===== src/rtl/hexdisplay_pkg.sv =====
// Shared definitions for the seven-segment display controller: register map,
// CTRL bit positions and the hex/BCD counter step function.
package hexdisplay_pkg;

   localparam logic [1:0] ADDR_VALUE  = 2'd0;
   localparam logic [1:0] ADDR_CTRL   = 2'd1;
   localparam logic [1:0] ADDR_PERIOD = 2'd2;
   localparam logic [1:0] ADDR_BLANK  = 2'd3;

   localparam int CTRL_RUN  = 0;
   localparam int CTRL_DOWN = 1;
   localparam int CTRL_BCD  = 2;
   localparam int CTRL_WRAP = 8;

   localparam int MAX_DIGITS = 8;

   // Steps the low ndigits nibbles of value by one; bit 32 is the carry/borrow
   // out of the top digit. Nibbles above ndigits come back as zero.
   function automatic logic [32:0] step_value(input logic [31:0] value,
                                              input logic        down,
                                              input logic        bcd,
                                              input int          ndigits);
      logic [31:0] next;
      logic        carry;
      logic [3:0]  nib;
      next  = '0;
      carry = 1'b1;
      for (int i = 0; i < MAX_DIGITS; i++) begin
         if (i < ndigits) begin
            nib = value[4*i +: 4];
            if (carry) begin
               if (!down) begin
                  if (bcd) begin
                     if (nib >= 4'd9) nib = 4'd0;
                     else begin
                        nib   = nib + 4'd1;
                        carry = 1'b0;
                     end
                  end else begin
                     carry = (nib == 4'hF);
                     nib   = nib + 4'd1;
                  end
               end else begin
                  if (bcd) begin
                     if (nib == 4'd0) nib = 4'd9;
                     else begin
                        nib   = nib - 4'd1;
                        carry = 1'b0;
                     end
                  end else begin
                     carry = (nib == 4'h0);
                     nib   = nib - 4'd1;
                  end
               end
            end
            next[4*i +: 4] = nib;
         end
      end
      return {carry, next};
   endfunction

endpackage


===== src/rtl/seg7decoder.sv =====
// Hex nibble to active-low seven-segment pattern (bit 0 = segment a).
module seg7decoder (
   input  logic [3:0] hex,
   output logic [6:0] seg
);

   always_comb begin
      unique case (hex)
         4'h0: seg = 7'h40;
         4'h1: seg = 7'h79;
         4'h2: seg = 7'h24;
         4'h3: seg = 7'h30;
         4'h4: seg = 7'h19;
         4'h5: seg = 7'h12;
         4'h6: seg = 7'h02;
         4'h7: seg = 7'h78;
         4'h8: seg = 7'h00;
         4'h9: seg = 7'h10;
         4'hA: seg = 7'h08;
         4'hB: seg = 7'h03;
         4'hC: seg = 7'h46;
         4'hD: seg = 7'h21;
         4'hE: seg = 7'h06;
         4'hF: seg = 7'h0E;
      endcase
   end

endmodule


===== src/rtl/hexdisplay_ctrl.sv =====
// Memory-mapped NDIGITS seven-segment controller with a prescaled up/down
// hex/BCD counter, per-digit blanking and registered readback.
module hexdisplay_ctrl
   import hexdisplay_pkg::*;
#(
   parameter int                    NDIGITS    = 6,
   parameter int                    PERIOD_W   = 24,
   parameter logic [PERIOD_W-1:0]   PERIOD_RST = 24'hFFFFFF
) (
   input  logic                   clk,
   input  logic                   reset,
   input  logic [1:0]             address,
   input  logic                   write,
   input  logic [31:0]            writedata,
   input  logic                   read,
   output logic [31:0]            readdata,
   output logic [7*NDIGITS-1:0]   HEX
);

   localparam int VW = 4 * NDIGITS;

   logic [VW-1:0]       value_q,    value_d;
   logic                run_q,      run_d;
   logic                down_q,     down_d;
   logic                bcd_q,      bcd_d;
   logic                wrap_q,     wrap_d;
   logic [PERIOD_W-1:0] period_q,   period_d;
   logic [NDIGITS-1:0]  blank_q,    blank_d;
   logic [PERIOD_W-1:0] presc_q,    presc_d;
   logic [31:0]         readdata_q, readdata_d;

   logic                tick;
   logic                value_wr;
   logic [32:0]         step_r;
   logic                unused_bits;

   assign tick        = run_q && (presc_q == period_q);
   assign value_wr    = write && (address == ADDR_VALUE);
   assign step_r      = step_value(32'(value_q), down_q, bcd_q, NDIGITS);
   assign unused_bits = ^{writedata, step_r};

   // NOTE: every always_comb output gets a default first so no path can infer a latch.
   always_comb begin
      value_d  = value_q;
      run_d    = run_q;
      down_d   = down_q;
      bcd_d    = bcd_q;
      wrap_d   = wrap_q;
      period_d = period_q;
      blank_d  = blank_q;

      if (tick || !run_q) presc_d = '0;
      else                presc_d = presc_q + PERIOD_W'(1);

      if (write) begin
         unique case (address)
            ADDR_VALUE: value_d = writedata[VW-1:0];
            ADDR_CTRL: begin
               run_d  = writedata[CTRL_RUN];
               down_d = writedata[CTRL_DOWN];
               bcd_d  = writedata[CTRL_BCD];
               if (writedata[CTRL_WRAP]) wrap_d  = 1'b0;
               if (!writedata[CTRL_RUN]) presc_d = '0;
            end
            ADDR_PERIOD: begin
               period_d = writedata[PERIOD_W-1:0];
               presc_d  = '0;
            end
            ADDR_BLANK: blank_d = writedata[NDIGITS-1:0];
         endcase
      end

      // A same-cycle VALUE write swallows the tick; a wrap overrides the W1C above.
      if (tick && !value_wr) begin
         value_d = step_r[VW-1:0];
         if (step_r[32]) wrap_d = 1'b1;
      end
   end

   always_comb begin
      readdata_d = readdata_q;
      if (read) begin
         readdata_d = '0;
         unique case (address)
            ADDR_VALUE:  readdata_d = 32'(value_q);
            ADDR_CTRL: begin
               readdata_d[CTRL_RUN]  = run_q;
               readdata_d[CTRL_DOWN] = down_q;
               readdata_d[CTRL_BCD]  = bcd_q;
               readdata_d[CTRL_WRAP] = wrap_q;
            end
            ADDR_PERIOD: readdata_d = 32'(period_q);
            ADDR_BLANK:  readdata_d = 32'(blank_q);
         endcase
      end
   end

   // NOTE: state flops use non-blocking assignments so every register samples pre-edge values.
   always_ff @(posedge clk or posedge reset) begin
      if (reset) begin
         value_q    <= '0;
         run_q      <= 1'b0;
         down_q     <= 1'b0;
         bcd_q      <= 1'b0;
         wrap_q     <= 1'b0;
         period_q   <= PERIOD_RST;
         blank_q    <= '0;
         presc_q    <= '0;
         readdata_q <= '0;
      end else begin
         value_q    <= value_d;
         run_q      <= run_d;
         down_q     <= down_d;
         bcd_q      <= bcd_d;
         wrap_q     <= wrap_d;
         period_q   <= period_d;
         blank_q    <= blank_d;
         presc_q    <= presc_d;
         readdata_q <= readdata_d;
      end
   end

   assign readdata = readdata_q;

   for (genvar i = 0; i < NDIGITS; i++) begin : g_digit
      logic [6:0] seg;
      seg7decoder u_dec (
         .hex (value_q[4*i +: 4]),
         .seg (seg)
      );
      assign HEX[7*i +: 7] = blank_q[i] ? 7'h7F : seg;
   end

endmodule


===== config.mk =====
export PLATFORM = ihp-sg13g2
export DESIGN_NAME = hexdisplay_ctrl
export DESIGN_NICKNAME = d
export VERILOG_FILES = /design/src/rtl/hexdisplay_pkg.sv /design/src/rtl/seg7decoder.sv /design/src/rtl/hexdisplay_ctrl.sv
export SDC_FILE = /design/constraint.sdc
export NUM_CORES = 1
export LEC_CHECK = 0
export BUFFER_PORTS_ARGS = -buffer_cell sg13g2_buf_2
export CORE_MARGIN = 18
export CORE_UTILIZATION = 57
export CTS_CLUSTER_SIZE = 8
export DETAILED_ROUTE_END_ITERATION = 7
export GPL_ROUTABILITY_DRIVEN = 0
export PLACE_DENSITY_LB_ADDON = 0.08
export SKIP_CTS_REPAIR_TIMING = 1
export SLEW_MARGIN = 25
export SYNTH_ARGS = -nofsm -noshare
export SYNTH_HDL_FRONTEND = slang
export SYNTH_HIERARCHICAL = 1
export SYNTH_SLANG_ARGS = --single-unit

===== constraint.sdc =====
create_clock -name clk -period 2.7 [get_ports clk]
set_input_delay 0.135 -clock clk [delete_from_list [all_inputs] [get_ports clk]]
set_output_delay 0.135 -clock clk [all_outputs]
set_load 0.1 [all_outputs]

==> summary.txt, run 1 <==
Clock network
  • Skew-Pair Late Insertion Delay: 0.31 ns
  • TritonCTS Sinks: 106
  • CTS Buf Count: 17
  • Clock tree buffer depth: 2
  • Root Driver: buf_8
  • Clock-pin slew on the worst setup and hold paths: 0.03 ns
  • CTS tree: built
  • H-tree Lvls: 4

Route
  • Routed len/inst: 26.0 um
  • Via count: 7,675
  • Total wire length: 31,600 um
  • DR iter-0 viols: 600
  • Vias per Instance: 6.31
  • DR DRC count: 0
  • DRT antenna net count: 0
  • 1st-pass router iterations: 4

Run
  • Max Cap Violations: 0

Cells and area
  • Share of cells above drive strength 1: 11.5%
  • Multi-input logic area: 8180 um^2
  • Synth-to-layout area growth: 8.02%
  • Non-Filler Instances: 1,216
  • Fillers: 1,454
  • Final std cell area, no fill: 16,500 um^2
  • Seq. cell area: 5190 um^2
  • Commonest non-fill, non-tap cell in the layout: buf_1
  • Post-layout nets: 1,250
  • Most frequent cells in the layout: buf_1, o21ai_1, dfrbpq_1
  • Antenna cells: 0

Yosys
  • Netlist cell types: 42
  • Register bit total from synthesis: 106
  • Mapped Cells: 1,063
  • Mean Syn Cell Area: 14.4 um^2
  • Syn. warnings: 9
  • Cell area after synthesis: 15,300 um^2
  • Seq/Total Area, Yosys: 33.9%

Power
  • VDD IR max: 6.34 mV
  • Pwr dens: 368 nW/um^2
  • Lkg Pwr: 709 nW
  • Pwr Total: 6.09 mW

Die
  • Die width: 200 um
  • Die area: 40,000 um^2
  • Cell Rows: 43
  • IO Count: 112
  • Initial core utilization: 57.7%
  • Core region area: 26,500 um^2
  • Die Height: 200 um
  • Num tapcells: 0

Min path
  • Hold path startpoint: writedata[20]
  • Hold Path Sink: period_q[20]
  • Cell depth of the worst min-delay path: 2
  • Tightest Hold Check Type: in -> reg

Timing
  • Final min period: 1.98 ns
  • Worst-margin pin slew: 0.496 ns
  • Final setup viols: 0
  • Hold Vio Cnt, Final: 0
  • Setup TNS: 0 ns
  • Pins Over Slew Limit: 0
  • Slew headroom: 80.2%
  • Worst Clk Skew: 0.0141 ns
  • Max-fanout violation count: 1
  • Post-route clock period utilization: 73.3%
  • Final setup margin: 0.721 ns
  • RSZ-0062 raised after global routing: false
  • Max Freq: 505 MHz

GRT
  • Initial antenna violation count: 0
  • Metal3 usage: 16.5%
  • Metal4 usage: 0.367%
  • First-pass GRT wire length: 49,000 um
  • GR Util Metal2: 26.6%
  • Total gr overflow: 0
  • Vias in the first global route: 7,511
  • Largest net degree at the start of global routing: 17
  • Gr busiest metal: Metal2
  • Tot GR Track Use: 10.6%

Place
  • HPWL Detailed: 24,900 um
  • Cell Area, Placed: 15,500 um^2
  • DP Cell Count: 1,178
  • Port Buffers: 95
  • Place WS: 0.711 ns

Worst setup path
  • CP Capture Type: flip-flop
  • Critical Path AT: 2.14 ns
  • Crit Path Class: reg -> reg
  • Reg-to-reg slack, setup: 0.72 ns
  • Reg-to-Reg Start: presc_q[18]
  • Critical path fanouts, max: 8
  • Worst Path Required: 2.86 ns
  • Crit path launch type: flip-flop
  • Reg2Reg Depth: 8
  • RR Endpoint: value_q[12]

Status
  • Outcome: complete, but fails checks
  • Failing checks: max-fanout violations
layout make-up:
type | count | share of cell area [%]
Clock buffer | 17 | 4.53
Clock inverter | 6 | 0.197
Inverter | 46 | 1.60
Multi-Input combinational cell | 792 | 49.5
Sequential cell | 106 | 31.4
Tie cell | 8 | 0.351
Timing Repair Buffer | 241 | 12.5
Yosys cell counts (all sizes together):
cell type / instances / area share, %
a22oi: 27 / 1.9
xnor2: 29 / 2.7
or2: 55 / 3.3
nor2: 79 / 3.8
mux4: 4 / 1.0
tielo: 1 / 0.047
a21oi: 44 / 2.6
and2: 21 / 1.2
nand3b: 7 / 0.58
nand3: 59 / 3.5
or3: 5 / 0.41
dfrbpq: 106 / 34
o21ai: 123 / 7.3
a21o: 10 / 0.83
and4: 4 / 0.38
nand2: 83 / 4.0
nand2b: 42 / 2.5
or4: 5 / 0.49
and3: 2 / 0.17
mux2: 41 / 4.9
a221oi: 18 / 1.7
buf: 118 / 11
xor2: 30 / 2.8
nor3: 34 / 2.3
nand4: 19 / 1.4
nor4: 16 / 1.4
inv: 46 / 1.7
nor2b: 35 / 2.2
state kept, by name (all words and copies together), names as in the netlist:
name	flops
blank_q	6
wrap_q	1
bcd_q	1
readdata	24
down_q	1
period_q	24
run_q	1
presc_q	24
value_q	24
cells by family (layout without fill, tap and decap cells):
logic type / after synthesis / count (layout) / synth area share [%]
AO/OA/AOI/OAI: 222 / 222 / 14.4
XOR/XNOR: 59 / 59 / 5.59
buffers and inverters: 164 / 310 / 12.6
flip-flops: 106 / 106 / 33.9
multiplexers: 45 / 45 / 5.89
other: 1 / 8 / 0.0474
AND/OR/NAND/NOR: 466 / 466 / 27.6
worst max-delay path, stage by stage, from the launching register on:
cell and delay (ns):
dfrbpq_1 0.25, xor2_1 0.13, nand4_1 0.21, nor4_2 0.28, nand3b_1 0.36, buf_1 0.23
buf_1 0.15, o21ai_1 0.10, nand3_1 0.11
routing by layer:
layer	up-vias	wire [um]
Metal1	3988	-
Metal3	200	13600
Metal5	-	24
Metal4	4	1110
Metal2	3483	16800
through the flow:
| step | utilization [%] | hold WS (ns) |
|---|---|---|
| after floorplan | - | 0.216 |
| after global routing | 62.3 | 0.00100 |
| after CTS | 61.4 | -0.0343 |
| after detailed placement | 58.5 | 0.282 |
| final | 62.3 | 0.00283 |
| after global placement | 58.5 | 0.278 |
how the worst max path moves through the flow:
stage | depth (start not counted) | end | from
after global routing | 8 | value_q[12] | presc_q[18]
after detailed placement | 8 | value_q[12] | presc_q[18]
after global placement | 8 | value_q[12] | presc_q[18]
after CTS | 8 | value_q[12] | presc_q[18]
after floorplan | 1 | bcd_q | reset
final | 8 | value_q[12] | presc_q[18]
power by group:
| group | internal, mW | total, mW | switching (mW) |
|---|---|---|---|
| logic | 0.677 | 2.23 | 1.55 |
| registers | 2.36 | 2.49 | 0.133 |
| clock network | 0.894 | 1.36 | 0.469 |
| total | 3.93 | 6.09 | 2.15 |
No activity file was read; power rests on OpenSTA's default activity.
==> run 2: changes to the inputs <==
==> constraint.sdc (replaced) <==
create_clock -name clk -period 2.1 [get_ports clk]
set_input_delay 0.105 -clock clk [delete_from_list [all_inputs] [get_ports clk]]
set_output_delay 0.105 -clock clk [all_outputs]
set_load 0.1 [all_outputs]
==> summary.txt, run 2 (synthesis gave the netlist of run 1 again) <==
Status
  • Outcome: complete, but fails checks
  • Failing checks: max-fanout violations

GRT
  • Total gr overflow: 0 (unchanged)
  • Tot GR Track Use: 10.5% (-0.059 points)
  • Metal4 usage: 0.267% (-0.10 points)
  • Vias in the first global route: 7,494 (-0.23%)
  • Metal3 usage: 16.6% (+0.14 points)
  • Largest net degree at the start of global routing: 17 (unchanged)
  • First-pass GRT wire length: 49,100 um (+0.10%)
  • Initial antenna violation count: 0 (unchanged)
  • Gr busiest metal: Metal2
  • GR Util Metal2: 26.2% (-0.34 points)

Worst setup path
  • RR Endpoint: value_q[15]
  • Worst Path Required: 2.28 ns (-0.58 ns)
  • Critical Path AT: 1.96 ns (-0.18 ns)
  • CP Capture Type: flip-flop
  • Crit Path Class: reg -> reg
  • Reg-to-reg slack, setup: 0.32 ns (-0.40 ns)
  • Reg-to-Reg Start: presc_q[18]
  • Reg2Reg Depth: 7 (-1)
  • Critical path fanouts, max: 8 (unchanged)
  • Crit path launch type: flip-flop

Min path
  • Tightest Hold Check Type: in -> reg
  • Hold Path Sink: readdata[14]
  • Hold path startpoint: read
  • Cell depth of the worst min-delay path: 3 (+1)

Route
  • 1st-pass router iterations: 6 (+2)
  • Total wire length: 31,800 um (+0.46%)
  • DR DRC count: 0 (unchanged)
  • DRT antenna net count: 0 (unchanged)
  • Vias per Instance: 6.32 (+0.11%)
  • Routed len/inst: 25.7 um (-1.2%)
  • DR iter-0 viols: 451 (-25%)
  • Via count: 7,810 (+1.8%)

Power
  • Lkg Pwr: 702 nW (-0.98%)
  • Pwr Total: 7.83 mW (+29%)
  • VDD IR max: 13.7 mV (+120%)
  • Pwr dens: 466 nW/um^2 (+27%)

Cells and area
  • Synth-to-layout area growth: 9.65%
  • Most frequent cells in the layout: buf_1, o21ai_1, dfrbpq_1
  • Post-layout nets: 1,270 (+1.6%)
  • Commonest non-fill, non-tap cell in the layout: buf_1
  • Share of cells above drive strength 1: 11.7% (+0.14 points)
  • Antenna cells: 0 (unchanged)

Clock network
  • CTS Buf Count: 17 (unchanged)
  • Skew-Pair Late Insertion Delay: 0.30 ns (about the same)
  • Clock-pin slew on the worst setup and hold paths: 0.03 ns (about the same)
  • Root Driver: buf_8
  • Clock tree buffer depth: 2 (unchanged)
  • CTS tree: built
  • TritonCTS Sinks: 106 (unchanged)
  • H-tree Lvls: 4 (unchanged)

Die
  • Die Height: 200 um (unchanged)
  • Die area: 40,000 um^2 (unchanged)
  • Core region area: 26,500 um^2 (unchanged)
  • IO Count: 112 (unchanged)
  • Num tapcells: 0 (unchanged)
  • Cell Rows: 43 (unchanged)
  • Die width: 200 um (unchanged)
  • Initial core utilization: 57.7% (unchanged)

Place
  • HPWL Detailed: 25,200 um (+0.94%)
  • Port Buffers: 95 (unchanged)

Timing
  • Post-route clock period utilization: 84.8% (+12 points)
  • Hold Vio Cnt, Final: 0 (unchanged)
  • Worst-margin pin slew: 0.510 ns (+0.0140 ns)
  • RSZ-0062 raised after global routing: false
  • Max Freq: 561 MHz (+11%)
  • Final setup viols: 0 (unchanged)
  • Setup TNS: 0 ns (unchanged)
  • Slew headroom: 79.6% (-0.56 points)
  • Pins Over Slew Limit: 0 (unchanged)
  • Final min period: 1.78 ns (-0.198 ns)
  • WHS: 0.0174 ns (+0.0145 ns)
  • Max-fanout violation count: 1 (unchanged)
  • Worst Clk Skew: 0.00884 ns (-0.00524 ns)

Run
  • Max Cap Violations: 0 (unchanged)
==> run 2: where the power goes <==
| part | internal [mW] | switching, mW |
|---|---|---|
| clock network | 1.15 | 0.587 |
| logic | 0.884 | 2.01 |
| registers | 3.03 | 0.169 |
| total | 5.07 | 2.76 |
==> run 2: cell type report <==
cell class | instances | area, um^2
clock inverter | 6 | 32.7
clock buffer | 17 | 749
fill | 1420 | 9740
tie | 8 | 58.1
multi-input combinational | 792 | 8180
inverter | 46 | 267
sequential | 106 | 5190
timing repair buffer | 261 | 2310
==> run 2: critical path, cell delays in order, from the launching register on <==
cell	delay (ns)
dfrbpq_1	0.25
xor2_1	0.14
nand4_1	0.20
or4_1	0.30
nor3_2	0.35
buf_8	0.18
a221oi_1	0.07
or3_1	0.17
==> run 2: stage by stage <==
stage                     worst slack (ns)  instance area (um^2)  instances  utilization, %
after floorplan                      0.677                 15400       1070               -
after global placement               0.336                 15600       1189            58.9
after detailed placement             0.325                 15600       1189            58.9
after CTS                            0.305                 16400       1212            61.8
after global routing                 0.162                 16800       1236            63.3
final                                0.319                 16800       1236            63.3
==> run 2: layer usage <==
layer | up-vias | wire length, um
Metal4 | 2 | 1320
Metal5 | - | 10
Metal3 | 213 | 13900
Metal1 | 4041 | -
Metal2 | 3554 | 16500
==> run 2: worst max path at each step <==
stage / depth (start not counted) / end / start
2_1_floorplan: 8 / value_q[10] / presc_q[11]
3_3_place_gp: 7 / value_q[15] / presc_q[18]
3_5_place_dp: 7 / value_q[15] / presc_q[18]
4_1_cts: 7 / value_q[15] / presc_q[18]
5_1_grt: 7 / value_q[21] / down_q
6_report: 7 / value_q[15] / presc_q[18]
==> run 3: changes to the inputs <==
--- a/config.mk
+++ b/config.mk
@@ -7,7 +7,7 @@
 export LEC_CHECK = 0
 export BUFFER_PORTS_ARGS = -buffer_cell sg13g2_buf_2
 export CORE_MARGIN = 18
-export CORE_UTILIZATION = 57
+export CORE_UTILIZATION = 55
 export CTS_CLUSTER_SIZE = 8
 export DETAILED_ROUTE_END_ITERATION = 7
 export GPL_ROUTABILITY_DRIVEN = 0
==> constraint.sdc (replaced) <==
create_clock -name clk -period 1.4 [get_ports clk]
set_input_delay 0.07 -clock clk [delete_from_list [all_inputs] [get_ports clk]]
set_output_delay 0.07 -clock clk [all_outputs]
set_load 0.1 [all_outputs]
==> summary.txt, run 3 (synthesis gave the netlist of run 1 again) <==
Status
  • Outcome: complete, but fails checks
  • Failing checks: negative hold slack, max-fanout violations, negative setup slack

Cells and area
  • Synth-to-layout area growth: 25.7%
  • Post-layout nets: 1,401 (+10%)
  • Most frequent cells in the layout: buf_1, o21ai_1, buf_2
  • Final core area utilization: 71.1% (+7.8 points)
  • Share of cells above drive strength 1: 21.5% (+9.9 points)
  • Commonest non-fill, non-tap cell in the layout: buf_1
  • Antenna cells: 0 (unchanged)
  • Non-Filler Instances: 1,367 (+11%)

Worst setup path
  • Crit path max-delay family: simple AND/OR/NAND/NOR gates
  • CP max stage delay: 0.23 ns (-0.12 ns)
  • CP Capture Type: flip-flop
  • Critical Path AT: 1.68 ns (-0.28 ns)
  • CP cell instances: xor2_1, nand4_1, buf_2, or4_1, nor3_2, buf_8, mux2_2, mux2_1
  • Crit Path Class: reg -> reg
  • Crit path launch type: flip-flop
  • CP max stage cell: or4_1
  • CP bufs+invs: 2 (+1)
  • Critical path fanouts, max: 7 (-1)
  • Worst Path Required: 1.58 ns (-0.70 ns)

Power
  • Seq pwr share: 37.7% (-3.2 points)
  • Clk pwr share: 20.5% (-1.7 points)
  • Pwr dens: 664 nW/um^2 (+42%)
  • Sw frac: 34.1% (-1.1 points)
  • VDD IR max: 9.45 mV (-31%)
  • Psw: 4.36 mW (+58%)
  • Lkg Pwr: 643 nW (-8.4%)
  • Gate power share: 41.8% (+4.9 points)
  • P_int: 8.42 mW (+66%)

GRT
  • First-pass GRT wire length: 51,700 um (+5.3%)
  • Initial antenna violation count: 0 (unchanged)
  • Largest net degree at the start of global routing: 17 (unchanged)
  • Vias in the first global route: 7,910 (+5.6%)
  • Total gr overflow: 0 (unchanged)
  • Tot GR Track Use: 10.6% (+0.11 points)

Clock network
  • Skew-Pair Late Insertion Delay: 0.30 ns (about the same)
  • Root Driver: buf_8
  • Clock-pin slew on the worst setup and hold paths: 0.03 ns (about the same)
  • H-tree Lvls: 4 (unchanged)
  • Clock tree buffer depth: 2 (unchanged)
  • CTS tree: built
  • CTS Buf Count: 17 (unchanged)
  • TritonCTS Sinks: 106 (unchanged)

Place
  • DP Cell Count: 1,294 (+8.8%)
  • Port Buffers: 95 (unchanged)
  • Place WS: -0.105 ns (-0.430 ns)
  • HPWL Detailed: 26,700 um (+6.1%)

Timing
  • Final min period: 1.50 ns (-0.281 ns)
  • Pins Over Slew Limit: 0 (unchanged)
  • Hold Vio Cnt, Final: 1 (+1)
  • WHS: -0.00111 ns (-0.0185 ns)
  • Setup TNS: -1.12 ns (-1.12 ns)
  • Post-route clock period utilization: 107% (+22 points)
  • Max-fanout violation count: 1 (unchanged)
  • Worst-margin pin slew: 0.319 ns (-0.192 ns)
  • Slew headroom: 87.3% (+7.6 points)
  • Final setup margin: -0.0999 ns (-0.419 ns)
  • Final setup viols: 21 (+21)
  • Max Freq: 667 MHz (+19%)
  • Worst Clk Skew: 0.00593 ns (-0.00290 ns)
  • RSZ-0062 raised after global routing: true

Route
  • Vias per Instance: 6.14 (-2.9%)
  • DR iter-0 viols: 608 (+35%)
  • Routed len/inst: 25.3 um (-1.5%)
  • Total wire length: 34,600 um (+9.0%)
  • DRT antenna net count: 0 (unchanged)
  • DR DRC count: 0 (unchanged)
  • Via count: 8,389 (+7.4%)
  • 1st-pass router iterations: 5 (-1)

Min path
  • Tightest Hold Check Type: in -> reg

Die
  • IO Count: 112 (unchanged)
  • Initial core utilization: 56.6% (-1.2 points)
  • Num tapcells: 0 (unchanged)
  • Die area: 41,100 um^2 (+3.0%)
  • Die width: 203 um (+1.5%)
  • Core region area: 27,100 um^2 (+2.1%)
  • Die Height: 203 um (+1.5%)
  • Cell Rows: 43 (unchanged)

Run
  • Max Cap Violations: 0 (unchanged)
## run 3: cell types whose count changed in the layout (fill, tap and decap cells not counted), moves of 9 or more
cell and delta:
buf_16 +9, dfrbpq_1 -33, buf_8 +43, buf_1 +35, dfrbpq_2 +33, buf_4 +36
## run 3: path summary, 6_finish.rpt
check | from | end | slack (ns) | cells past startpoint
min | writedata[6] | value_q[6] | -0.001 | 2
max in group asynchronous | reset | period_q[1] | 0.87 | 4
max | presc_q[3] | value_q[5] | -0.1 | 8
min in group asynchronous | reset | readdata[21] | 0.05 | 2
min reg2reg | readdata[13] | readdata[13] | 0.29 | 2
max reg2reg | presc_q[3] | value_q[5] | -0.1 | 8
## run 3: area by class of cell
class                   count  area (um^2)
inverters                  46          269
tie cells                   8         58.1
fillers                  1303         7830
flip-flops and latches    106         5250
clock inverters             6         32.7
clock buffers              17          749
multi-input cells         792         8300
repair buffers            392         4580
## run 3: power by group through the flow
stage | combinational [mW] | clock [mW] | sequential [mW]
finish | 5.34 | 2.62 | 4.82
global route | 5.68 | 2.74 | 4.86
CTS | 4.72 | 2.62 | 4.77
detailed placement | 4.70 | 0 | 4.80
global placement | 4.68 | 0 | 4.80
floorplan | 3.40 | 0 | 5.10
## run 3: through the flow
step / area (um^2) / power (mW)
after floorplan: 15400 / 8.50
after global placement: 16800 / 9.47
after detailed placement: 16800 / 9.50
after CTS: 17600 / 12.1
after global routing: 19200 / 13.3
final: 19200 / 12.8
## run 3: layer usage
| metal | vias up | track usage [%] | wire length (um) |
|---|---|---|---|
| Metal5 | - | 0 | 69 |
| Metal4 | 9 | 0.280 | 1430 |
| Metal3 | 261 | 16.2 | 14200 |
| Metal2 | 3808 | 27.4 | 18900 |
| Metal1 | 4311 | - | - |
